This design was run with a modified .lib file in place of the original IHP SG13G2 PDK's. Gate delays, capacitances and power were changed (see the excerpt below), so these are not the results of the original IHP SG13G2. The PDK's .lef, .gds and wire RC files are unchanged.

`config.mk`:
```
export PLATFORM = ihp-sg13g2
export DESIGN_NAME = memory_arbiter
export DESIGN_NICKNAME = d
export VERILOG_FILES = /design/src/rtl/memory_arbiter_pkg.sv /design/src/rtl/rr_pick2.sv /design/src/rtl/memory_arbiter.sv
export SDC_FILE = /design/constraint.sdc
export NUM_CORES = 1
export LEC_CHECK = 0
export BUFFER_PORTS_ARGS = -buffer_cell sg13g2_buf_1
export CORE_MARGIN = 25
export CORE_UTILIZATION = 31
export CTS_BUF_LIST = sg13g2_buf_2 sg13g2_buf_4 sg13g2_buf_8
export CTS_CLUSTER_DIAMETER = 150
export DETAILED_ROUTE_END_ITERATION = 7
export GPL_ROUTABILITY_DRIVEN = 0
export LIB_FILES = /design/modified/sg13g2_stdcell_typ_1p20V_25C.lib
export PLACE_DENSITY = 0.55
export SYNTH_ARGS = -nofsm -noshare
export SYNTH_HDL_FRONTEND = slang
export SYNTH_SLANG_ARGS = --single-unit
```
`constraint.sdc`:
```
create_clock -name clk -period 0.8 [get_ports clk]
set_input_delay 0.08 -clock clk [delete_from_list [all_inputs] [get_ports clk]]
set_output_delay 0.08 -clock clk [all_outputs]
set_load 0.03 [all_outputs]
```
`src/rtl/memory_arbiter_pkg.sv`:
```
// Shared definitions for the two-port memory arbiter: FSM states, port ids and
// default memory geometry.
package memory_arbiter_pkg;

    localparam int unsigned DEF_ADDR_WIDTH = 4;
    localparam int unsigned DEF_DATA_WIDTH = 8;

    typedef enum logic {
        ST_IDLE   = 1'b0,
        ST_ACCESS = 1'b1
    } state_e;

    localparam logic PORT_CPU = 1'b0;
    localparam logic PORT_LDR = 1'b1;

endpackage

```
`src/rtl/rr_pick2.sv`:
```
// Combinational two-way round-robin picker. eligible[0] is the CPU port and
// eligible[1] the loader; on a tie the port not named by last_grant wins.
module rr_pick2
    import memory_arbiter_pkg::*;
(
    input  logic [1:0] eligible,
    input  logic       last_grant,
    output logic       valid,
    output logic       winner
);

    // Pick a winner from the eligible set, alternating on ties.
    always_comb begin
        valid  = |eligible;
        winner = PORT_CPU;
        unique case (eligible)
            2'b01:   winner = PORT_CPU;
            2'b10:   winner = PORT_LDR;
            2'b11:   winner = (last_grant == PORT_LDR) ? PORT_CPU : PORT_LDR;
            default: winner = PORT_CPU;
        endcase
    end

endmodule

```
`src/rtl/memory_arbiter.sv`:
```
// Round-robin arbiter sharing a single-port memory between the CPU (port C)
// and the loader/debug master (port L). Each access takes an arbitration
// cycle (IDLE) followed by an ACCESS cycle; the ack and registered read data
// appear in the IDLE cycle after ACCESS.
module memory_arbiter
    import memory_arbiter_pkg::*;
#(
    parameter int unsigned ADDR_WIDTH = DEF_ADDR_WIDTH,
    parameter int unsigned DATA_WIDTH = DEF_DATA_WIDTH
) (
    input  logic                  clk,
    input  logic                  reset,
    input  logic                  cpu_req,
    input  logic                  cpu_write,
    input  logic [ADDR_WIDTH-1:0] cpu_address,
    input  logic [DATA_WIDTH-1:0] cpu_wdata,
    output logic                  cpu_ack,
    input  logic                  ldr_req,
    input  logic                  ldr_write,
    input  logic [ADDR_WIDTH-1:0] ldr_address,
    input  logic [DATA_WIDTH-1:0] ldr_wdata,
    output logic                  ldr_ack,
    output logic [DATA_WIDTH-1:0] rdata,
    output logic [ADDR_WIDTH-1:0] address,
    output logic                  write,
    output logic [DATA_WIDTH-1:0] memoryIn,
    input  logic [DATA_WIDTH-1:0] memoryOut
);

    state_e                state_q;
    logic                  winner_q;
    logic                  last_q;
    logic                  write_q;
    logic [ADDR_WIDTH-1:0] addr_q;
    logic [DATA_WIDTH-1:0] wdata_q;
    logic [DATA_WIDTH-1:0] rdata_q;
    logic                  cpu_ack_q;
    logic                  ldr_ack_q;

    logic [1:0]            eligible;
    logic                  pick_valid;
    logic                  pick_winner;
    logic                  write_d;
    logic [ADDR_WIDTH-1:0] addr_d;
    logic [DATA_WIDTH-1:0] wdata_d;

    // A port whose ack is high this cycle is masked so a held req is not re-granted.
    assign eligible = {ldr_req & ~ldr_ack_q, cpu_req & ~cpu_ack_q};

    rr_pick2 u_pick (
        .eligible   (eligible),
        .last_grant (last_q),
        .valid      (pick_valid),
        .winner     (pick_winner)
    );

    // Select the winning requester's command fields for latching.
    always_comb begin
        write_d = cpu_write;
        addr_d  = cpu_address;
        wdata_d = cpu_wdata;
        if (pick_winner == PORT_LDR) begin
            write_d = ldr_write;
            addr_d  = ldr_address;
            wdata_d = ldr_wdata;
        end
    end

    // Arbitration FSM with latched command, read data and ack registers.
    always_ff @(posedge clk) begin
        if (reset) begin
            state_q   <= ST_IDLE;
            winner_q  <= PORT_CPU;
            last_q    <= PORT_LDR;
            write_q   <= 1'b0;
            addr_q    <= '0;
            wdata_q   <= '0;
            rdata_q   <= '0;
            cpu_ack_q <= 1'b0;
            ldr_ack_q <= 1'b0;
        end else begin
            cpu_ack_q <= 1'b0;
            ldr_ack_q <= 1'b0;
            unique case (state_q)
                ST_IDLE: begin
                    if (pick_valid) begin
                        state_q  <= ST_ACCESS;
                        winner_q <= pick_winner;
                        last_q   <= pick_winner;
                        write_q  <= write_d;
                        addr_q   <= addr_d;
                        wdata_q  <= wdata_d;
                    end
                end
                ST_ACCESS: begin
                    // Captured on writes too, so rdata holds the pre-write word.
                    rdata_q <= memoryOut;
                    if (winner_q == PORT_CPU) begin
                        cpu_ack_q <= 1'b1;
                    end else begin
                        ldr_ack_q <= 1'b1;
                    end
                    state_q <= ST_IDLE;
                end
            endcase
        end
    end

    // Drive the memory only during ACCESS; reset gates the write so an
    // interrupted transaction never commits.
    always_comb begin
        address  = '0;
        memoryIn = '0;
        write    = 1'b0;
        if (state_q == ST_ACCESS) begin
            address  = addr_q;
            memoryIn = wdata_q;
            write    = write_q & ~reset;
        end
    end

    assign cpu_ack = cpu_ack_q;
    assign ldr_ack = ldr_ack_q;
    assign rdata   = rdata_q;

endmodule

```
`ihp-sg13g2_excerpts/config.mk`:
```
# From ihp-sg13g2/config.mk (excerpt)
# A value set with ?= is a default, which the design's own settings replace.
export DONT_USE_CELLS += \
sg13g2_lgcp_1 \
sg13g2_sighold \
sg13g2_slgcp_1 \
sg13g2_dfrbp_2
export CORE_MARGIN ?= 17.5
export PLACE_DENSITY ?= 0.65
export MIN_ROUTING_LAYER    ?= Metal2
export MAX_ROUTING_LAYER    ?= Metal5
```
`ihp-sg13g2_excerpts/tech.lef`:
```
# From ihp-sg13g2/lef/sg13g2_tech.lef (excerpt)
LAYER Metal1
  TYPE ROUTING ;
  DIRECTION HORIZONTAL ;
  PITCH 0.42 ;
  WIDTH 0.16 ;
END Metal1
LAYER Metal2
  TYPE ROUTING ;
  DIRECTION VERTICAL ;
  PITCH 0.48 ;
  WIDTH 0.20 ;
END Metal2
LAYER Metal3
  TYPE ROUTING ;
  DIRECTION HORIZONTAL ;
  PITCH 0.42 ;
  WIDTH 0.20 ;
END Metal3
LAYER Metal4
  TYPE ROUTING ;
  DIRECTION VERTICAL ;
  PITCH 0.48 ;
  WIDTH 0.20 ;
END Metal4
LAYER Metal5
  TYPE ROUTING ;
  DIRECTION HORIZONTAL ;
  PITCH 0.42 ;
  WIDTH 0.20 ;
END Metal5
# From ihp-sg13g2/lef/sg13g2_stdcell.lef (excerpt)
SITE CoreSite
  CLASS CORE ;
  SIZE 0.48 BY 3.78 ;
END CoreSite
```
`ihp-sg13g2_excerpts/setRC.tcl`:
```
# From ihp-sg13g2/setRC.tcl (excerpt)
# kohm/um and pF/um, for estimates until the routed wires are extracted.
set_layer_rc -layer Metal2 -resistance 2.53519E-03 -capacitance 1.69121E-04
set_layer_rc -layer Metal3 -resistance 1.54329E-03 -capacitance 1.82832E-04
set_layer_rc -layer Metal4 -resistance 6.31424E-04 -capacitance 1.66454E-04
set_layer_rc -layer Metal5 -resistance 6.84051E-04 -capacitance 8.57431E-05
set_wire_rc -signal -resistance 2.07259E-03 -capacitance 1.73072E-04
set_wire_rc -clock -resistance 2.48603E-03 -capacitance 1.44812E-04
```
`ihp-sg13g2_excerpts/modified/cells.lib`:
```
/* modified .lib (not the original values) */
/* An excerpt, not the whole library; the values are the modified ones that the flow read. It holds,
   for a selection of cell families, the type with the most total area after synthesis of the first
   run. Some cells of the worst setup path after synthesis of the first run are included. Some of
   that path's arcs have their delay table, with only the index points near the path's slews and
   loads. Of an arc's conditions, only those that set its delay on the path are kept. The other
   tables are samples, cut to their first index points. Everything else is left out. */
/* /design/modified/sg13g2_stdcell_typ_1p20V_25C.lib (modified) */
library (sg13g2_stdcell_typ_1p20V_25C) {
  delay_model : table_lookup;
  capacitive_load_unit (1,pf);
  leakage_power_unit : "1pW";
  time_unit : "1ns";
  voltage_unit : "1V";
  nom_voltage : 1.2;
  power_lut_template (POWER_7x7ds1) {
    variable_1 : input_transition_time;
    variable_2 : total_output_net_capacitance;
  }
  lu_table_template (TIMING_DELAY_7x7ds1) {
    variable_1 : input_net_transition;
    variable_2 : total_output_net_capacitance;
  }
  power_lut_template (passive_POWER_7x1ds1) {
    variable_1 : input_transition_time;
  }
  cell (sg13g2_a221oi_1) {
    area : 14.5152;
    cell_leakage_power : 113.656;
    pin (Y) {
      direction : "output";
      function : "!((A1*A2)+(B1*B2)+C1)";
      timing () {
        related_pin : "A2";
        timing_sense : negative_unate;
        timing_type : combinational;
        when : "(A1 * !B1 * !B2 * !C1)";
        cell_fall (TIMING_DELAY_7x7ds1) {
          index_1 ("0.0186, 0.0966, 0.174");
          index_2 ("0.001, 0.0234, 0.039");
          values ( \
            "0.0264972, 0.0745512, 0.106005", \
            "0.0424288, 0.0924773, 0.124051", \
            "0.0537955, 0.108516, 0.141015" \
          );
        }
      }
      internal_power () {
        related_pin : "C1";
        rise_power (POWER_7x7ds1) {
          index_1 ("0.0186, 0.0966");
          index_2 ("0.001, 0.0234, 0.039");
          values ( \
            "0.00390789, 0.00423555, 0.00423664", \
            "0.00375765, 0.00398495, 0.00402121" \
          );
        }
      }
    }
    pin (A1) {
      direction : "input";
      capacitance : 0.00296655;
    }
    pin (A2) {
      direction : "input";
      capacitance : 0.00300247;
    }
    pin (B1) {
      direction : "input";
      capacitance : 0.00292453;
    }
    pin (B2) {
      direction : "input";
      capacitance : 0.00302059;
    }
    pin (C1) {
      direction : "input";
      capacitance : 0.0028559;
    }
  }
  cell (sg13g2_and2_1) {
    area : 9.072;
    cell_leakage_power : 108.712;
    pin (X) {
      direction : "output";
      function : "(A*B)";
      timing () {
        related_pin : "A";
        timing_sense : positive_unate;
        timing_type : combinational;
        cell_rise (TIMING_DELAY_7x7ds1) {
          index_1 ("0.0186, 0.0966, 0.174");
          index_2 ("0.001, 0.0234");
          values ( \
            "0.0338117, 0.0688918", \
            "0.0502285, 0.085805", \
            "0.0610016, 0.0969995" \
          );
        }
      }
      internal_power () {
        related_pin : "B";
        rise_power (POWER_7x7ds1) {
          index_1 ("0.0186, 0.0966, 0.174");
          index_2 ("0.001, 0.0234");
          values ( \
            "0.010648, 0.0111964", \
            "0.0103121, 0.010803", \
            "0.0102509, 0.0106601" \
          );
        }
      }
    }
    pin (A) {
      direction : "input";
      capacitance : 0.00246628;
    }
    pin (B) {
      direction : "input";
      capacitance : 0.00246004;
    }
  }
  cell (sg13g2_buf_1) {
    area : 7.2576;
    cell_leakage_power : 52.9522;
    pin (X) {
      direction : "output";
      function : "A";
    }
    pin (A) {
      direction : "input";
      capacitance : 0.00332718;
    }
  }
  cell (sg13g2_buf_8) {
    area : 23.5872;
    pin (X) {
      direction : "output";
      function : "A";
      timing () {
        related_pin : "A";
        timing_sense : positive_unate;
        timing_type : combinational;
        cell_rise (TIMING_DELAY_7x7ds1) {
          index_1 ("0.0186, 0.0966, 0.174");
          index_2 ("0.001, 0.1872");
          values ( \
            "0.0312874, 0.0720782", \
            "0.05246, 0.0939092", \
            "0.0662346, 0.108783" \
          );
        }
      }
    }
    pin (A) {
      direction : "input";
      capacitance : 0.0125917;
    }
  }
  cell (sg13g2_dfrbpq_1) {
    area : 48.9888;
    cell_leakage_power : 306.31;
    pin (Q) {
      direction : "output";
      function : "IQ";
      timing () {
        related_pin : "CLK";
        timing_sense : non_unate;
        timing_type : rising_edge;
        cell_fall (TIMING_DELAY_7x7ds1) {
          index_1 ("0.0186, 0.0966, 0.174");
          index_2 ("0.0234, 0.039");
          values ( \
            "0.104559, 0.121866", \
            "0.123426, 0.140801", \
            "0.136053, 0.15341" \
          );
        }
      }
    }
    pin (CLK) {
      direction : "input";
      capacitance : 0.00371137;
      internal_power () {
        rise_power (passive_POWER_7x1ds1) {
          index_1 ("0.0186, 0.0966, 0.174");
          values ( \
            "0.0131457, 0.012686, 0.0127174" \
          );
        }
      }
    }
    pin (D) {
      direction : "input";
      capacitance : 0.00190229;
    }
    pin (RESET_B) {
      direction : "input";
      capacitance : 0.00681612;
    }
    ff (IQ,IQN) {
      clear : "RESET_B'";
      clocked_on : "CLK";
      next_state : "D";
    }
  }
  cell (sg13g2_nand2_2) {
    area : 10.8864;
    pin (Y) {
      direction : "output";
      function : "!(A*B)";
      timing () {
        related_pin : "B";
        timing_sense : negative_unate;
        timing_type : combinational;
        cell_rise (TIMING_DELAY_7x7ds1) {
          index_1 ("0.0186, 0.0966, 0.174, 0.3294");
          index_2 ("0.001, 0.0468, 0.078");
          values ( \
            "0.0169828, 0.062324, 0.092311", \
            "0.0336532, 0.0921178, 0.12302", \
            "0.0422276, 0.115952, 0.150151", \
            "0.0535855, 0.153394, 0.19607" \
          );
        }
      }
    }
    pin (A) {
      direction : "input";
      capacitance : 0.00816377;
    }
    pin (B) {
      direction : "input";
      capacitance : 0.00834117;
    }
  }
  cell (sg13g2_nand2b_1) {
    area : 9.072;
    cell_leakage_power : 82.3155;
    pin (Y) {
      direction : "output";
      function : "!(!A_N*B)";
    }
    pin (A_N) {
      direction : "input";
      capacitance : 0.00327358;
    }
    pin (B) {
      direction : "input";
      capacitance : 0.00441704;
    }
  }
  cell (sg13g2_nand3b_1) {
    area : 12.7008;
    pin (Y) {
      direction : "output";
      function : "!(!A_N*B*C)";
      timing () {
        related_pin : "A_N";
        timing_sense : positive_unate;
        timing_type : combinational;
        cell_fall (TIMING_DELAY_7x7ds1) {
          index_1 ("0.0186, 0.0966");
          index_2 ("0.001, 0.0234");
          values ( \
            "0.0525422, 0.147699", \
            "0.0743192, 0.16949" \
          );
        }
      }
    }
    pin (A_N) {
      direction : "input";
      capacitance : 0.00324494;
    }
    pin (B) {
      direction : "input";
      capacitance : 0.00434071;
    }
    pin (C) {
      direction : "input";
      capacitance : 0.00436517;
    }
  }
  cell (sg13g2_nor3_1) {
    area : 9.072;
    cell_leakage_power : 67.5097;
    pin (Y) {
      direction : "output";
      function : "!(A+B+C)";
      timing () {
        related_pin : "B";
        timing_sense : negative_unate;
        timing_type : combinational;
        cell_rise (TIMING_DELAY_7x7ds1) {
          index_1 ("0.0186, 0.0966");
          index_2 ("0.001, 0.0234, 0.039");
          values ( \
            "0.0406574, 0.153994, 0.23195", \
            "0.0549953, 0.17037, 0.248535" \
          );
        }
      }
    }
    pin (A) {
      direction : "input";
      capacitance : 0.00325186;
    }
    pin (B) {
      direction : "input";
      capacitance : 0.00326404;
    }
    pin (C) {
      direction : "input";
      capacitance : 0.00313066;
    }
  }
  cell (sg13g2_or2_1) {
    area : 9.072;
    cell_leakage_power : 66.6391;
    pin (X) {
      direction : "output";
      function : "(A+B)";
      timing () {
        related_pin : "A";
        timing_sense : positive_unate;
        timing_type : combinational;
        cell_rise (TIMING_DELAY_7x7ds1) {
          index_1 ("0.0186, 0.0966, 0.174");
          index_2 ("0.001, 0.0234");
          values ( \
            "0.028747, 0.0623939", \
            "0.0477005, 0.0816143", \
            "0.0599235, 0.0942806" \
          );
        }
      }
    }
    pin (A) {
      direction : "input";
      capacitance : 0.00239469;
    }
    pin (B) {
      direction : "input";
      capacitance : 0.00222821;
    }
  }
  cell (sg13g2_tiehi) {
    area : 7.2576;
    cell_leakage_power : 33.6783;
    pin (L_HI) {
      direction : "output";
      function : "1";
    }
  }
}
```
(results with the modified .lib)
* Yosys cells after proc, flatten, opt, wreduce, memory -nomap -nowiden
Cells that the tools add are included.
** Word-level totals
- Input port bits :: 38
- Flip-flop bits (word level) :: 26
- Bits in latches :: 0
- Output and inout bits :: 23
- Memories kept :: 0
- Memory bits (read-only) :: 0
- Logic and storage cells :: 33
- RAM bits :: 0
** Operators by class
- Reduce and logical (&&, ||, !) cells :: 3
- Muxes and demuxes :: 12
- Shift-type cells :: 0
- $add $sub $neg :: 0
- Bitwise operators :: 7
- Equal/unequal tests :: 2
- Divide/modulo/power cells :: 0
- Magnitude comparators :: 0
- Multiply operators :: 0
** Operator list (count)
- $mux W8 :: 2
- $mux W4 :: 2
- $mux W1 :: 6
- $eq A2 B2 Y1 const B :: 2
- $not A1 Y1 :: 4
- $pmux W1 S2 :: 2
- $reduce_or A2 Y1 :: 2
- $and A1 B1 Y1 :: 3
- $reduce_and A2 Y1 :: 1

* Depth between registers and ports, before layout
Gate-level depths: netlist of the first run.
- Depth after elaboration :: 5
- Mapped depth :: 6
- Mapped depth without buffers :: 4

* Hierarchy
A second synthesis of the first run with hierarchy kept.
** Unflattened totals
- Cells, all modules :: 143
- Area, all modules :: 2404.1 sq um
** Modules (own cells, without submodules)
- memory_arbiter :: area each 2380.5 sq um, instances 1, cells an instance 140, sequential area each 1273.7 sq um
- rr_pick2 :: area each 23.6 sq um, instances 1, cells an instance 3, sequential area each 0.0 sq um

* Worst setup path before layout of the first run
OpenSTA, ideal clock, no wires.
- Path type :: reg-to-reg
- Start point :: reg cpu_ack_q (netlist: cpu_ack)
- End point :: reg addr_q[3]
- Setup slack :: 0.282 ns
- Buffers on the path :: 1
- Stages on the path, launching flop included :: 6
- Period minus slack after synthesis :: 0.518 ns
- Data arrival time :: 0.458 ns
- Data required time :: 0.739 ns
- Library setup time :: 0.061 ns
- Cell sequence :: dfrbpq_1 nand3b_1 nand2_2 buf_8 a221oi_1 nor3_1
** Between the ends
- Word-level cells in the longest chain between the ends :: 5
- Elaborated cells between the ends (all ways) :: 8
- Classes of those cells :: eq/ne (2); mux (2); bitwise (2); reduce/logical (2)
** Ends and longest elaborated chain
- start, declared :: RTL line memory_arbiter.sv:37 : logic cpu_ack_q;
- start signal, assigned :: RTL line memory_arbiter.sv:79 : cpu_ack_q <= 1'b0;
- start signal, assigned :: RTL line memory_arbiter.sv:82 : cpu_ack_q <= 1'b0;
- start signal, assigned :: RTL line memory_arbiter.sv:99 : cpu_ack_q <= 1'b1;
- $not A1 Y1 (*) :: RTL line memory_arbiter.sv:48 : assign eligible = {ldr_req & ~ldr_ack_q, cpu_req & ~cpu_ack_q};
- $and A1 B1 Y1 (*) :: RTL line memory_arbiter.sv:48
- $eq A2 B2 Y1 :: RTL line rr_pick2.sv:16 : unique case (eligible)
- $pmux W1 S2 :: RTL line rr_pick2.sv:16
- $mux W4 :: RTL line memory_arbiter.sv:62 : if (pick_winner == PORT_LDR) begin
- end signal, assigned :: RTL line memory_arbiter.sv:91 : addr_q <= addr_d;
- end, declared :: RTL line memory_arbiter.sv:34 : logic [ADDR_WIDTH-1:0] addr_q;
Mark *: on every way between the ends. The rest lies on a longest branch, timed or not.
A chain may end at the register's enable or synchronous reset.

* Final worst setup path of the first run
- Start point :: reg cpu_ack_q (netlist: cpu_ack)
- End point :: reg wdata_q[1]
** Between the ends
- Word-level cells in the longest chain between the ends :: 5
- Elaborated cells between the ends (all ways) :: 8
- Classes of those cells :: eq/ne (2); mux (2); bitwise (2); reduce/logical (2)
** Ends and longest elaborated chain
- $not A1 Y1 (*) :: RTL line memory_arbiter.sv:48
- $and A1 B1 Y1 (*) :: RTL line memory_arbiter.sv:48
- $eq A2 B2 Y1 :: RTL line rr_pick2.sv:16
- $pmux W1 S2 :: RTL line rr_pick2.sv:16
- $mux W8 :: RTL line memory_arbiter.sv:62
- end signal, assigned :: RTL line memory_arbiter.sv:92 : wdata_q <= wdata_d;
- end, declared :: RTL line memory_arbiter.sv:35 : logic [DATA_WIDTH-1:0] wdata_q;
Marked as above.

* Use of the excerpt's cells after synthesis of the first run
** Instances and area
- dfrbpq_1 :: count 26, total area 1273.7 sq um
- and2_1 :: count 27, total area 244.9 sq um
- a221oi_1 :: count 13, total area 188.7 sq um
- nor3_1 :: count 13, total area 117.9 sq um
- nand2b_1 :: count 10, total area 90.7 sq um
- buf_1 :: count 10, total area 72.6 sq um
- buf_8 :: count 1, total area 23.6 sq um
- nand3b_1 :: count 1, total area 12.7 sq um
- nand2_2 :: count 1, total area 10.9 sq um
- or2_1 :: count 1, total area 9.1 sq um
- tiehi :: count 1, total area 7.3 sq um
- other types (5) :: count 39, total area 313.9 sq um
- total :: count 143, total area 2366.0 sq um

* Cell delays on the worst setup path before layout of the first run
OpenSTA, ideal clock, no wires.
** Launch
- Path type :: reg-to-reg
- Launch clock arrival :: 0.0000 ns
** Arcs
- dfrbpq_1 :: arc CLK -> Q, transitions rise -> fall, slew at the input 0.0000 ns, fanout 3, output load 0.0364 pF, arc delay 0.1145 ns
- nand3b_1 :: arc A_N -> Y, transitions fall -> fall, slew at the input 0.0587 ns, fanout 5, output load 0.0201 pF, arc delay 0.1451 ns
- nand2_2 :: arc B -> Y, transitions fall -> rise, slew at the input 0.1303 ns, fanout 5, output load 0.0250 pF, arc delay 0.0715 ns
- buf_8 :: arc A -> X, transitions rise -> rise, slew at the input 0.0566 ns, fanout 10, output load 0.0297 pF, arc delay 0.0480 ns
- a221oi_1 :: arc A2 -> Y, transitions rise -> fall, slew at the input 0.0167 ns, fanout 1, output load 0.0033 pF, arc delay 0.0310 ns
- nor3_1 :: arc B -> Y, transitions fall -> rise, slew at the input 0.0317 ns, fanout 1, output load 0.0019 pF, arc delay 0.0476 ns
** At the end point
- Data arrival time :: 0.4576 ns
- Data required time :: 0.7393 ns
- Setup slack :: 0.2817 ns

(results with the modified .lib)
==> metrics.csv, run 1 <==
stage,metric,value,unit
detailed_routing,DRC,0,
cts,number of CTS-inserted buffers,5,
outcome,status,completed,
worst_setup_path,CP endpoint,wdata_q[1]$_SDFFE_PP0P_,
floorplanning,DIE AREA,0.01887,mm^2
synth,post-synthesis xor/xnor area fraction,0,%
floorplanning,Die Span X,137.4,um
synth,post-synthesis cell area,0.002366,mm^2
worst_setup_path,WS Path Type,reg2reg,
worst_setup_path,CP Max Fanout,8,
floorplanning,I/O pins,61,
detailed_routing,DR WL/cell,24.30,um
sta,final hold vios,0,
cts,Sink Count,26,
synth,#FFs+latches synth,26,
worst_setup_path,CP startpoint kind,flop,
worst_setup_path,"Buf+Inv Stages, Crit Path",2,
global_routing,gr usage total,4.215,%
power_and_ir_drop,power density over the cells,1091,mW/mm^2
place,Placed Area,0.003005,mm^2
worst_setup_path,slowest cell on the critical path,nand3b_1,
detailed_routing,DRT Wirelength,5832,um
global_routing,initial antenna violation count,0,
cts,Root Buffer,buf_4,
floorplanning,Starting Density,32.75,%
cts,CTS H-tree depth,2,
sta,RSZ-0062 raised after global routing,no,
global_routing,global-route wire length before repair,8697,um
worst_setup_path,crit path DAT,0.59,ns
worst_setup_path,Register-to-Register Path Depth,5,
worst_setup_path,reg2reg end,wdata_q[1]$_SDFFE_PP0P_,
place,IO buf count,60,
synth,Synth cell types,16,
synth,mux share of post-synthesis cell area,0,%
cells_and_area,design area,0.003095,mm^2
power_and_ir_drop,peak supply drop,7.710,mV
cells_and_area,storage element area,0.001274,mm^2
synth,most area-hungry cell type in the Yosys netlist,dfrbpq_1,
cells_and_area,nets@finish,278,
place,number of cells after detailed placement,233,
cts,Worst-Skew Late Latency,0.11,ns
synth,main combinational cell family by area after synthesis,simple AND/OR/NAND/NOR gates,
cells_and_area,Synth-to-Final Area Change,30.83,%
global_routing,vias in the first global route,1220,
place,DP Wirelength,4862,um
worst_setup_path,"delay-heaviest family, CP",buffers and inverters,
synth,Mapped Cells,143,
detailed_routing,Avg Vias per Cell,4.763,
cts,CTS tree,done,
floorplanning,Core ar.,0.007225,mm^2
floorplanning,Die H,137.4,um
sta,"Setup violations, final",0,
power_and_ir_drop,leakage power,154.4,nW
cells_and_area,multi-input gate area in the final layout,988.9,um^2
detailed_routing,vias,1143,
synth,sequential area share after synthesis,53.83,%
hold_path,hold_sp,memoryOut[5],
floorplanning,Well Taps,0,
synth,Compound-Gate Fraction of Synth Area,12.73,%
cells_and_area,diode count,0,
worst_setup_path,crit-path max cell delay,0.10,ns
job,max-cap viol count,0,
worst_setup_path,R2R Setup Slk,0.26,ns
cells_and_area,share of cells above drive strength 1,3.750,%
worst_setup_path,CP startpoint,cpu_ack$_SDFF_PP0_,
worst_setup_path,critical path required time,0.86,ns
cts,# resized after CTS,0,
sta,maximum clock rate,1869,MHz
worst_setup_path,crit-path cells,nand3b_1 > buf_1 > buf_1 > a221oi_1 > nor3_1,
synth,share of the synthesized area in the top cell type,53.83,%
sta,Slew Limit Fails,0,
synth,YS warnings,1,
sta,final period utilization,66.90,%
worst_setup_path,Crit path depth,5,
detailed_routing,Pre-Repair DR Iteration Count,4,
worst_setup_path,CP dominant cell by count,buf_1,
cells_and_area,# fillers,476,
sta,worst rel slew slack,94.46,%
sta,max-fanout violation count,0,
global_routing,GR Overflow Total,0,
cts,Clock Path Buffers,2,
synth,syn avg cell area,16.55,um^2
cts,Post-CTS Hold Buffers,0,
cts,postcts setup bufs,0,
sta,Final Skew,0.001622,ns
detailed_routing,Routed Antenna Nets,0,
cts,CTS clock-pin slew for the worst setup and hold paths,0.03,ns
sta,Final TNS setup,0,ns
worst_setup_path,crit path capture type,flop,
global_routing,pin count of the biggest net entering global routing,9,
cells_and_area,Final Instance Count excl. Fillers,240,
synth,Synth area leaders,"dfrbpq_1 54%, and2_1 10%, a221oi_1 8.0%",
hold_path,WHS Path Cells,3,
hold_path,Hold WC Path Type,in2reg,
sta,Tmin final,0.5352,ns
worst_setup_path,reg2reg start,cpu_ack$_SDFF_PP0_,
synth,post-synthesis simple-gate area fraction,29.06,%
floorplanning,FP Rows,22,
detailed_routing,iteration-0 DRC count of the detailed router,59,
sta,Tightest Pin Transition,0.1390,ns
cell usage in the layout (no fill, tap or decap):
master | netlist | layout
or2_1 | 1 | 1
tiehi | 1 | 26
buf_1 | 10 | 75
buf_2 | 0 | 3
and2_1 | 27 | 27
dfrbpq_1 | 26 | 26
nand2_1 | 10 | 10
a21oi_1 | 11 | 11
a221oi_1 | 13 | 13
nor3_1 | 13 | 13
nand2b_1 | 10 | 10
buf_4 | 0 | 5
nand3b_1 | 1 | 1
nor2_1 | 14 | 14
nand2_2 | 1 | 1
nor2b_1 | 3 | 3
a21o_1 | 1 | 1
cells in the mapped netlist:
| library cell | number |
|---|---|
| nand2b_1 | 10 |
| nor3_1 | 13 |
| a21oi_1 | 11 |
| dfrbpq_1 | 26 |
| nand2_2 | 1 |
| tiehi | 1 |
| nor2b_1 | 3 |
| or2_1 | 1 |
| buf_1 | 10 |
| a21o_1 | 1 |
| and2_1 | 27 |
| nor2_1 | 14 |
| nand2_1 | 10 |
| a221oi_1 | 13 |
| nand3b_1 | 1 |
| buf_8 | 1 |
sequential cells by signal, summed over array words and instances, names as in the netlist:
signal,flops
last_q,1
winner_q,1
cpu_ack,1
write_q,1
ldr_ack,1
rdata,8
addr_q,4
wdata_q,8
state_q,1
metal layers:
layer	up-vias	global-route usage, %	wire [um]
Metal5	-	0	0
Metal2	459	11.99	3707
Metal3	4	5.607	2102
Metal1	680	-	-
Metal4	0	0	22
worst min-delay path by stage:
| stage | slack, ns | end |
|---|---|---|
| after floorplan | 0.11 | addr_q[0]$_SDFFE_PP0P_ |
| after detailed placement | 0.12 | cpu_ack$_SDFF_PP0_ |
| after global routing | 0.05 | rdata[3]$_SDFFE_PP0P_ |
| after CTS | 0.05 | rdata[3]$_SDFFE_PP0P_ |
| after global placement | 0.12 | cpu_ack$_SDFF_PP0_ |
| final | 0.06 | rdata[5]$_SDFFE_PP0P_ |
worst reg2reg max path, stage delays in order, from the launching register on:
cell and delay [ns]:
dfrbpq_1 0.09, nand3b_1 0.10, buf_1 0.08, buf_1 0.09
a221oi_1 0.08, nor3_1 0.03
logic make-up after synthesis:
kind of cell | count (synthesis)
compound gates | 25
buf+inv | 11
flops | 26
other cells | 1
simple gates | 80
per-stage QoR:
stage                     setup WS, ns  power, mW  utilization (%)  hold WS [ns]
after global placement          0.2365      2.742            41.59        0.1230
after detailed placement        0.2206      2.742            41.59        0.1229
after floorplan                 0.2817      2.594                -        0.1104
after CTS                       0.2546      3.409            42.84       0.05174
final                           0.2648      3.376            42.84       0.05715
after global routing            0.2121      3.500            42.84       0.05306
layout make-up:
type / count / area share, %
Clock buffer: 7 / 2.931
Multi-Input combinational cell: 105 / 31.95
Sequential cell: 26 / 41.15
Tie cell: 26 / 6.096
Timing Repair Buffer: 76 / 17.88
report_power, final:
group          total [mW]  switching (mW)  internal (mW)
registers            2.28          0.0361           2.25
clock network       0.657           0.342          0.315
logic               0.434           0.254          0.180
Note: power is estimated with default switching activity, not from simulation.
==> inputs of run 2 (changes only) <==
Settings changed: ABC_AREA from default to 1, PLACE_DENSITY 0.55 to 0.53.
(results with the modified .lib)
==> run 2 against run 1 <==
Utilization shrank 0.49 points. Cell count grew 2.1%. Largest cell class unchanged. Clock power is essentially flat. Register-to-register slack gained 0.04 ns. Count of clock-buffer cells in the layout is the same.
==> metrics.csv, run 2 <==
stage,metric,value,unit,change
worst_setup_path,reg2reg start,ldr_ack$_SDFF_PP0_,,
worst_setup_path,R2R Setup Slk,0.30,ns,+0.04 ns
sta,final period utilization,73.63,%,+6.7 points
power_and_ir_drop,peak supply drop,7.396,mV,-4.1%
sta,RSZ-0062 raised after global routing,no,,
cells_and_area,Synth-to-Final Area Change,28.10,%,
worst_setup_path,Register-to-Register Path Depth,7,,+2
detailed_routing,WL Metal3,2662,um,+27%
outcome,status,completed,,
detailed_routing,iteration-0 DRC count of the detailed router,25,,-58%
floorplanning,Die Span X,138.0,um,+0.49%
synth,syn avg cell area,16.02,um^2,-3.2%
worst_setup_path,"delay-heaviest family, CP",buffers and inverters,,
worst_setup_path,reg2reg end,wdata_q[7]$_SDFFE_PP0P_,,
cts,Worst-Skew Late Latency,0.11,ns,about the same
synth,post-synthesis cell area,0.002402,mm^2,+1.5%
synth,sequential area share after synthesis,53.02,%,-0.81 points
synth,top-count cell post-synth,a21oi_1,,
sta,Final Skew,0.001635,ns,+0.00001365 ns
cts,number of CTS-inserted buffers,5,,unchanged
detailed_routing,DRT Wirelength,5605,um,-3.9%
cts,Post-CTS Hold Buffers,0,,unchanged
detailed_routing,Pre-Repair DR Iteration Count,3,,-1
floorplanning,Die H,138.0,um,+0.49%
global_routing,pin count of the biggest net entering global routing,9,,unchanged
cts,Root Buffer,buf_4,,
detailed_routing,vias,1128,,-1.3%
global_routing,GR Overflow Total,0,,unchanged
sta,"Setup violations, final",0,,unchanged
worst_setup_path,critical path required time,0.72,ns,-0.14 ns
detailed_routing,DRC,0,,unchanged
floorplanning,Well Taps,0,,unchanged
synth,most area-hungry cell type in the Yosys netlist,dfrbpq_1,,
worst_setup_path,"Buf+Inv Stages, Crit Path",2,,unchanged
cts,CTS clock-pin slew for the worst setup and hold paths,0.03,ns,about the same
sta,final hold vios,0,,unchanged
cells_and_area,nets@finish,283,,+1.8%
floorplanning,I/O pins,61,,unchanged
sta,Tmin final,0.5890,ns,+0.05386 ns
worst_setup_path,CP startpoint kind,flop,,
detailed_routing,Routed Antenna Nets,0,,unchanged
cts,# resized after CTS,0,,unchanged
hold_path,Hold Crit Endpoint,rdata[6]$_SDFFE_PP0P_,,
worst_setup_path,crit path DAT,0.51,ns,-0.08 ns
cells_and_area,share of cells above drive strength 1,10.61,%,+6.9 points
global_routing,global-route wire length before repair,8431,um,-3.1%
worst_setup_path,Crit path depth,3,,-2
power_and_ir_drop,leakage power,155.7,nW,+0.83%
detailed_routing,DR WL/cell,22.88,um,-5.9%
power_and_ir_drop,power density over the cells,1109,mW/mm^2,+1.7%
synth,most frequent cells after synthesis,"30 x a21oi_1, 26 x dfrbpq_1, 20 x nand2_1",,
sta,Final WS setup,0.2110,ns,-0.05386 ns
detailed_routing,routed wl Metal4,4,um,-82%
floorplanning,Core ar.,0.007265,mm^2,+0.55%
floorplanning,DIE AREA,0.01905,mm^2,+0.98%
hold_path,hold_sp,memoryOut[6],,
cts,Clock Path Buffers,2,,unchanged
worst_setup_path,WS Path Type,reg2out,,
detailed_routing,Avg Vias per Cell,4.604,,-3.3%
cts,Sink Count,26,,unchanged
cells_and_area,diode count,0,,unchanged
synth,share of the synthesized area in the top cell type,53.02,%,-0.81 points
floorplanning,Starting Density,33.07,%,+0.32 points
sta,worst rel slew slack,95.19,%,+0.73 points
worst_setup_path,CP Max Fanout,8,,unchanged
sta,maximum clock rate,1698,MHz,-9.1%
floorplanning,FP Rows,22,,unchanged
synth,YS warnings,1,,unchanged
synth,Synth area leaders,"dfrbpq_1 53%, a21oi_1 11%, a21oi_2 7.9%",,
place,DP Wirelength,4653,um,-4.3%
worst_setup_path,slowest cell on the critical path,dfrbpq_1,,
sta,max-fanout violation count,0,,unchanged
sta,Final TNS setup,0,ns,unchanged
cts,postcts setup bufs,0,,unchanged
place,pre-CTS setup slack,0.2797,ns,+0.05905 ns
global_routing,gr usage total,4.070,%,-0.14 points
synth,#FFs+latches synth,26,,unchanged
detailed_routing,wl on Metal2,2939,um,-21%
global_routing,initial antenna violation count,0,,unchanged
cells_and_area,most frequent cells in the layout,"69 x buf_1, 30 x a21oi_1, 26 x dfrbpq_1, 26 x tiehi, 20 x nand2_1",,
cts,CTS H-tree depth,2,,unchanged
place,IO buf count,60,,unchanged
worst_setup_path,crit path capture type,output pin,,
job,max-cap viol count,0,,unchanged
worst_setup_path,CP dominant cell by count,buf_1,,
synth,Mapped Cells,150,,+4.9%
sta,hold_ws,0.05731,ns,+0.0001689 ns
sta,Slew Limit Fails,0,,unchanged
global_routing,vias in the first global route,1292,,+5.9%
sta,Tightest Pin Transition,0.1206,ns,-0.01841 ns
synth,Main synth FF type,dfrbpq_1,,
worst_setup_path,crit-path max cell delay,0.14,ns,+0.04 ns
cts,CTS tree,done,,
synth,Synth cell types,17,,+1
hold_path,Hold WC Path Type,in2reg,,
worst_setup_path,crit-path cells,buf_1 > and2_1 > buf_1,,
hold_path,WHS Path Cells,3,,unchanged
cells_and_area,"commonest non-fill, non-tap cell in the layout",buf_1,,
-- run 2: changes by cell type in the layout (fill, tap and decap cells not counted), moves of 6 or more --
cell | before | now
a21oi_1 | 11 | 30
inv_1 | 0 | 18
and2_1 | 27 | 13
a21oi_2 | 0 | 13
a221oi_1 | 13 | 0
nor3_1 | 13 | 0
nand2_1 | 10 | 20
nand2b_1 | 10 | 0
o21ai_1 | 0 | 9
nor2_1 | 14 | 6
buf_1 | 75 | 69
-- run 2: cell families after synthesis --
logic type | synth area share [%]
AO/OA/AOI/OAI | 22.58
buffers and inverters | 9.215
flip-flops | 53.02
other | 0.3021
AND/OR/NAND/NOR | 14.88
-- run 2: worst max-delay path by stage --
stage / start / to
2_1_floorplan: ldr_ack$_SDFF_PP0_ / addr_q[3]$_SDFFE_PP0P_
3_3_place_gp: ldr_req / wdata_q[4]$_SDFFE_PP0P_
3_5_place_dp: ldr_req / wdata_q[7]$_SDFFE_PP0P_
4_1_cts: state_q$_SDFF_PP0_ / address[3]
5_1_grt: state_q$_SDFF_PP0_ / address[3]
6_report: state_q$_SDFF_PP0_ / memoryIn[1]
-- run 2: worst min-delay path: cells and delay by family --
kind	cells	cell delay (ns)
AO/OA/AOI/OAI	1	0.03
buffers and inverters	2	0.05
-- run 2: per-layer routing --
metal / track usage, % / share of wire [%]
Metal5: 0 / 0
Metal3: 7.173 / 47
Metal4: 0 / 0.071
Metal2: 9.316 / 52
-- run 2: per-stage QoR --
stage | utilization, % | power [mW] | cells | area, um^2
5_1_grt | 42.36 | 3.540 | 245 | 3077
3_5_place_dp | 41.11 | 2.779 | 238 | 2987
2_1_floorplan | - | 2.646 | 175 | 2584
4_1_cts | 42.36 | 3.444 | 245 | 3077
6_report | 42.36 | 3.412 | 245 | 3077
3_3_place_gp | 41.11 | 2.778 | 238 | 2987
-- run 2: area by class of cell --
| class | count | area (um^2) |
|---|---|---|
| Tie cell | 26 | 188.7 |
| Inverter | 21 | 123.4 |
| Fill cell | 495 | 4188 |
| Timing Repair Buffer | 69 | 500.8 |
| Multi-Input combinational cell | 96 | 899.9 |
| Clock buffer | 7 | 90.72 |
| Sequential cell | 26 | 1274 |
-- run 2: power breakdown --
part	switching, mW	internal [mW]
sequential	0.0458	2.28
clock	0.343	0.315
combinational	0.279	0.147
==> inputs of run 3 (changes only) <==
Settings changed: ABC_AREA 1 to 0.
(results with the modified .lib)
==> run 3 against run 2 <==
First-iteration DRC count up 64%. Combinational power rose by 1%. Clock skew hardly changed. Highest routed layer unchanged.
==> metrics.csv, run 3 (same netlist as run 1, synthesis figures left out) <==
stage,metric,value,unit,change
worst_setup_path,crit path DAT,0.52,ns,about the same
detailed_routing,DRT Wirelength,5865,um,+4.6%
place,pre-CTS setup slack,0.2164,ns,-0.06331 ns
sta,hold_ws,0.06013,ns,+0.002814 ns
cells_and_area,nets@finish,278,,-1.8%
cells_and_area,"commonest non-fill, non-tap cell in the layout",buf_1,,
sta,Tmin final,0.5967,ns,+0.007693 ns
floorplanning,Well Taps,0,,unchanged
power_and_ir_drop,power density over the cells,1092,mW/mm^2,-1.5%
cts,Sink Count,26,,unchanged
detailed_routing,wl on Metal2,3287,um,+12%
detailed_routing,Avg Vias per Cell,4.938,,+7.2%
power_and_ir_drop,internal power,2.742,mW,about the same
power_and_ir_drop,leakage power,153.4,nW,-1.4%
cts,CTS tree,done,,
cts,CTS clock-pin slew for the worst setup and hold paths,0.03,ns,about the same
global_routing,pin count of the biggest net entering global routing,9,,unchanged
detailed_routing,DR WL/cell,24.44,um,+6.8%
cells_and_area,diode count,0,,unchanged
cells_and_area,most frequent cells in the layout,"76 x buf_1, 27 x and2_1, 26 x dfrbpq_1, 26 x tiehi, 14 x nor2_1",,
detailed_routing,iteration-0 DRC count of the detailed router,41,,+64%
worst_setup_path,"delay-heaviest family, CP",buffers and inverters,,
hold_path,Hold Crit Endpoint,rdata[4]$_SDFFE_PP0P_,,
power_and_ir_drop,Comb pwr share,12.8,%,+0.3 points
cts,Root Buffer,buf_4,,
worst_setup_path,CP startpoint,state_q$_SDFF_PP0_,,
sta,Final TNS setup,0,ns,unchanged
cts,number of CTS-inserted buffers,5,,unchanged
sta,Tightest Pin Transition,0.1457,ns,+0.02509 ns
global_routing,global-route wire length before repair,9223,um,+9.4%
power_and_ir_drop,peak supply drop,17.19,mV,+130%
detailed_routing,WL Metal3,2507,um,-5.8%
floorplanning,Starting Density,32.75,%,-0.32 points
place,number of cells after detailed placement,233,,-2.1%
global_routing,vias in the first global route,1340,,+3.7%
worst_setup_path,CP startpoint kind,flop,,
floorplanning,FP Rows,22,,unchanged
global_routing,gr usage total,4.453,%,+0.38 points
place,Placed Area,0.003003,mm^2,+0.55%
worst_setup_path,crit-path cells,buf_1 > buf_1 > and2_1 > buf_1,,
sta,max-fanout violation count,0,,unchanged
cts,# resized after CTS,0,,unchanged
sta,Final Skew,0.001168,ns,-0.0004675 ns
power_and_ir_drop,switching portion of total power,18.81,%,-0.76 points
worst_setup_path,reg2reg end,wdata_q[7]$_SDFFE_PP0P_,,
cells_and_area,design area,0.003094,mm^2,+0.53%
worst_setup_path,WS Path Type,reg2out,,
cells_and_area,storage element area,0.001274,mm^2,unchanged
cts,Post-CTS Hold Buffers,0,,unchanged
sta,Final WS setup,0.2033,ns,-0.007693 ns
cts,CTS H-tree depth,2,,unchanged
hold_path,hold_sp,memoryOut[4],,
global_routing,initial antenna violation count,0,,unchanged
worst_setup_path,critical path required time,0.72,ns,about the same
detailed_routing,DRC,0,,unchanged
global_routing,GR Overflow Total,0,,unchanged
hold_path,WHS Path Cells,3,,unchanged
worst_setup_path,crit path capture type,output pin,,
worst_setup_path,Register-to-Register Path Depth,5,,-2
sta,worst rel slew slack,94.19,%,-1.0 points
place,IO buf count,60,,unchanged
power_and_ir_drop,clock power share,19.6,%,+0.3 points
cells_and_area,Synth-to-Final Area Change,30.75,%,
floorplanning,Die H,137.4,um,-0.49%
worst_setup_path,reg2reg start,cpu_ack$_SDFF_PP0_,,
cells_and_area,# fillers,479,,-3.2%
detailed_routing,Pre-Repair DR Iteration Count,4,,+1
cells_and_area,share of cells above drive strength 1,3.333,%,-7.3 points
sta,maximum clock rate,1676,MHz,-1.3%
job,max-cap viol count,0,,unchanged
sta,RSZ-0062 raised after global routing,no,,
sta,final period utilization,74.59,%,+0.96 points
cts,Worst-Skew Late Latency,0.11,ns,about the same
sta,final hold vios,0,,unchanged
power_and_ir_drop,Sw Pwr,635.2,uW,-4.9%
worst_setup_path,crit-path max cell delay,0.11,ns,-0.03 ns
floorplanning,Die Span X,137.4,um,-0.49%
floorplanning,Core ar.,0.007225,mm^2,-0.55%
worst_setup_path,R2R Setup Slk,0.26,ns,-0.04 ns
floorplanning,DIE AREA,0.01887,mm^2,-0.97%
cells_and_area,multi-input gate area in the final layout,988.9,um^2,+9.9%
floorplanning,I/O pins,61,,unchanged
cts,postcts setup bufs,0,,unchanged
outcome,status,completed,,
cts,Clock Path Buffers,2,,unchanged
worst_setup_path,slowest cell on the critical path,dfrbpq_1,,
detailed_routing,vias,1185,,+5.1%
detailed_routing,Routed Antenna Nets,0,,unchanged
cells_and_area,Final Instance Count excl. Fillers,240,,-2.0%
detailed_routing,routed wl Metal4,70,um,+1700%
worst_setup_path,CP dominant cell by count,buf_1,,
hold_path,Hold WC Path Type,in2reg,,
power_and_ir_drop,sequential fraction of design power,67.7,%,-0.5 points
worst_setup_path,"Buf+Inv Stages, Crit Path",3,,+1
sta,Slew Limit Fails,0,,unchanged
sta,"Setup violations, final",0,,unchanged
place,DP Wirelength,5033,um,+8.2%
worst_setup_path,CP Max Fanout,6,,-2
==> run 3: cell count changes in the layout (fill, tap and decap cells not counted), moves of 2 or more <==
cell | previous run | this run
o21ai_1 | 9 | 0
inv_2 | 2 | 0
nor2_1 | 6 | 14
nand2_1 | 20 | 10
a221oi_1 | 0 | 13
a21oi_2 | 13 | 0
buf_1 | 69 | 76
inv_1 | 18 | 0
and2_1 | 13 | 27
a21oi_1 | 30 | 11
nor3_1 | 0 | 13
nand2b_1 | 0 | 10
==> run 3: tightest hold or removal path, stage by stage <==
cell,delay [ns]
buf_1,0.03
nand2_1,0.02
a21oi_1,0.02
==> run 3: layout make-up <==
class                           count  share of cell area (%)
Sequential cell                    26                   41.17
Multi-Input combinational cell    105                   31.96
Timing Repair Buffer               76                   17.83
Tie cell                           26                   6.100
Clock buffer                        7                   2.933
==> run 3: power by group through the flow <==
| stage | clock network (mW) | registers [mW] | logic (mW) |
|---|---|---|---|
| 6_report | 0.661 | 2.28 | 0.431 |
| 5_1_grt | 0.742 | 2.29 | 0.484 |
| 4_1_cts | 0.684 | 2.29 | 0.438 |
| 3_5_place_dp | 0 | 2.30 | 0.437 |
| 3_3_place_gp | 0 | 2.30 | 0.438 |
| 2_1_floorplan | 0 | 2.32 | 0.278 |
==> run 3: how the worst max path moves through the flow <==
stage / endpoint / slack, ns / cells past startpoint
after floorplan: addr_q[3]$_SDFFE_PP0P_ / 0.28 / 5
after global placement: addr_q[3]$_SDFFE_PP0P_ / 0.23 / 7
after detailed placement: addr_q[3]$_SDFFE_PP0P_ / 0.22 / 7
after CTS: memoryIn[5] / 0.17 / 4
after global routing: memoryIn[5] / 0.13 / 4
final: memoryIn[5] / 0.20 / 4
==> run 3: metrics by stage <==
step	power, mW	utilization, %
2_1_floorplan	2.594	-
3_3_place_gp	2.741	41.56
3_5_place_dp	2.741	41.56
4_1_cts	3.408	42.82
5_1_grt	3.520	42.82
6_report	3.377	42.82
==> run 3: metal layers <==
layer   up-vias  share of wire (%)  GRT usage, %
Metal3        4                 43         6.982
Metal1      681                  -             -
Metal4        0                1.2        0.1653
Metal5        -                  0             0
Metal2      500                 56         11.14
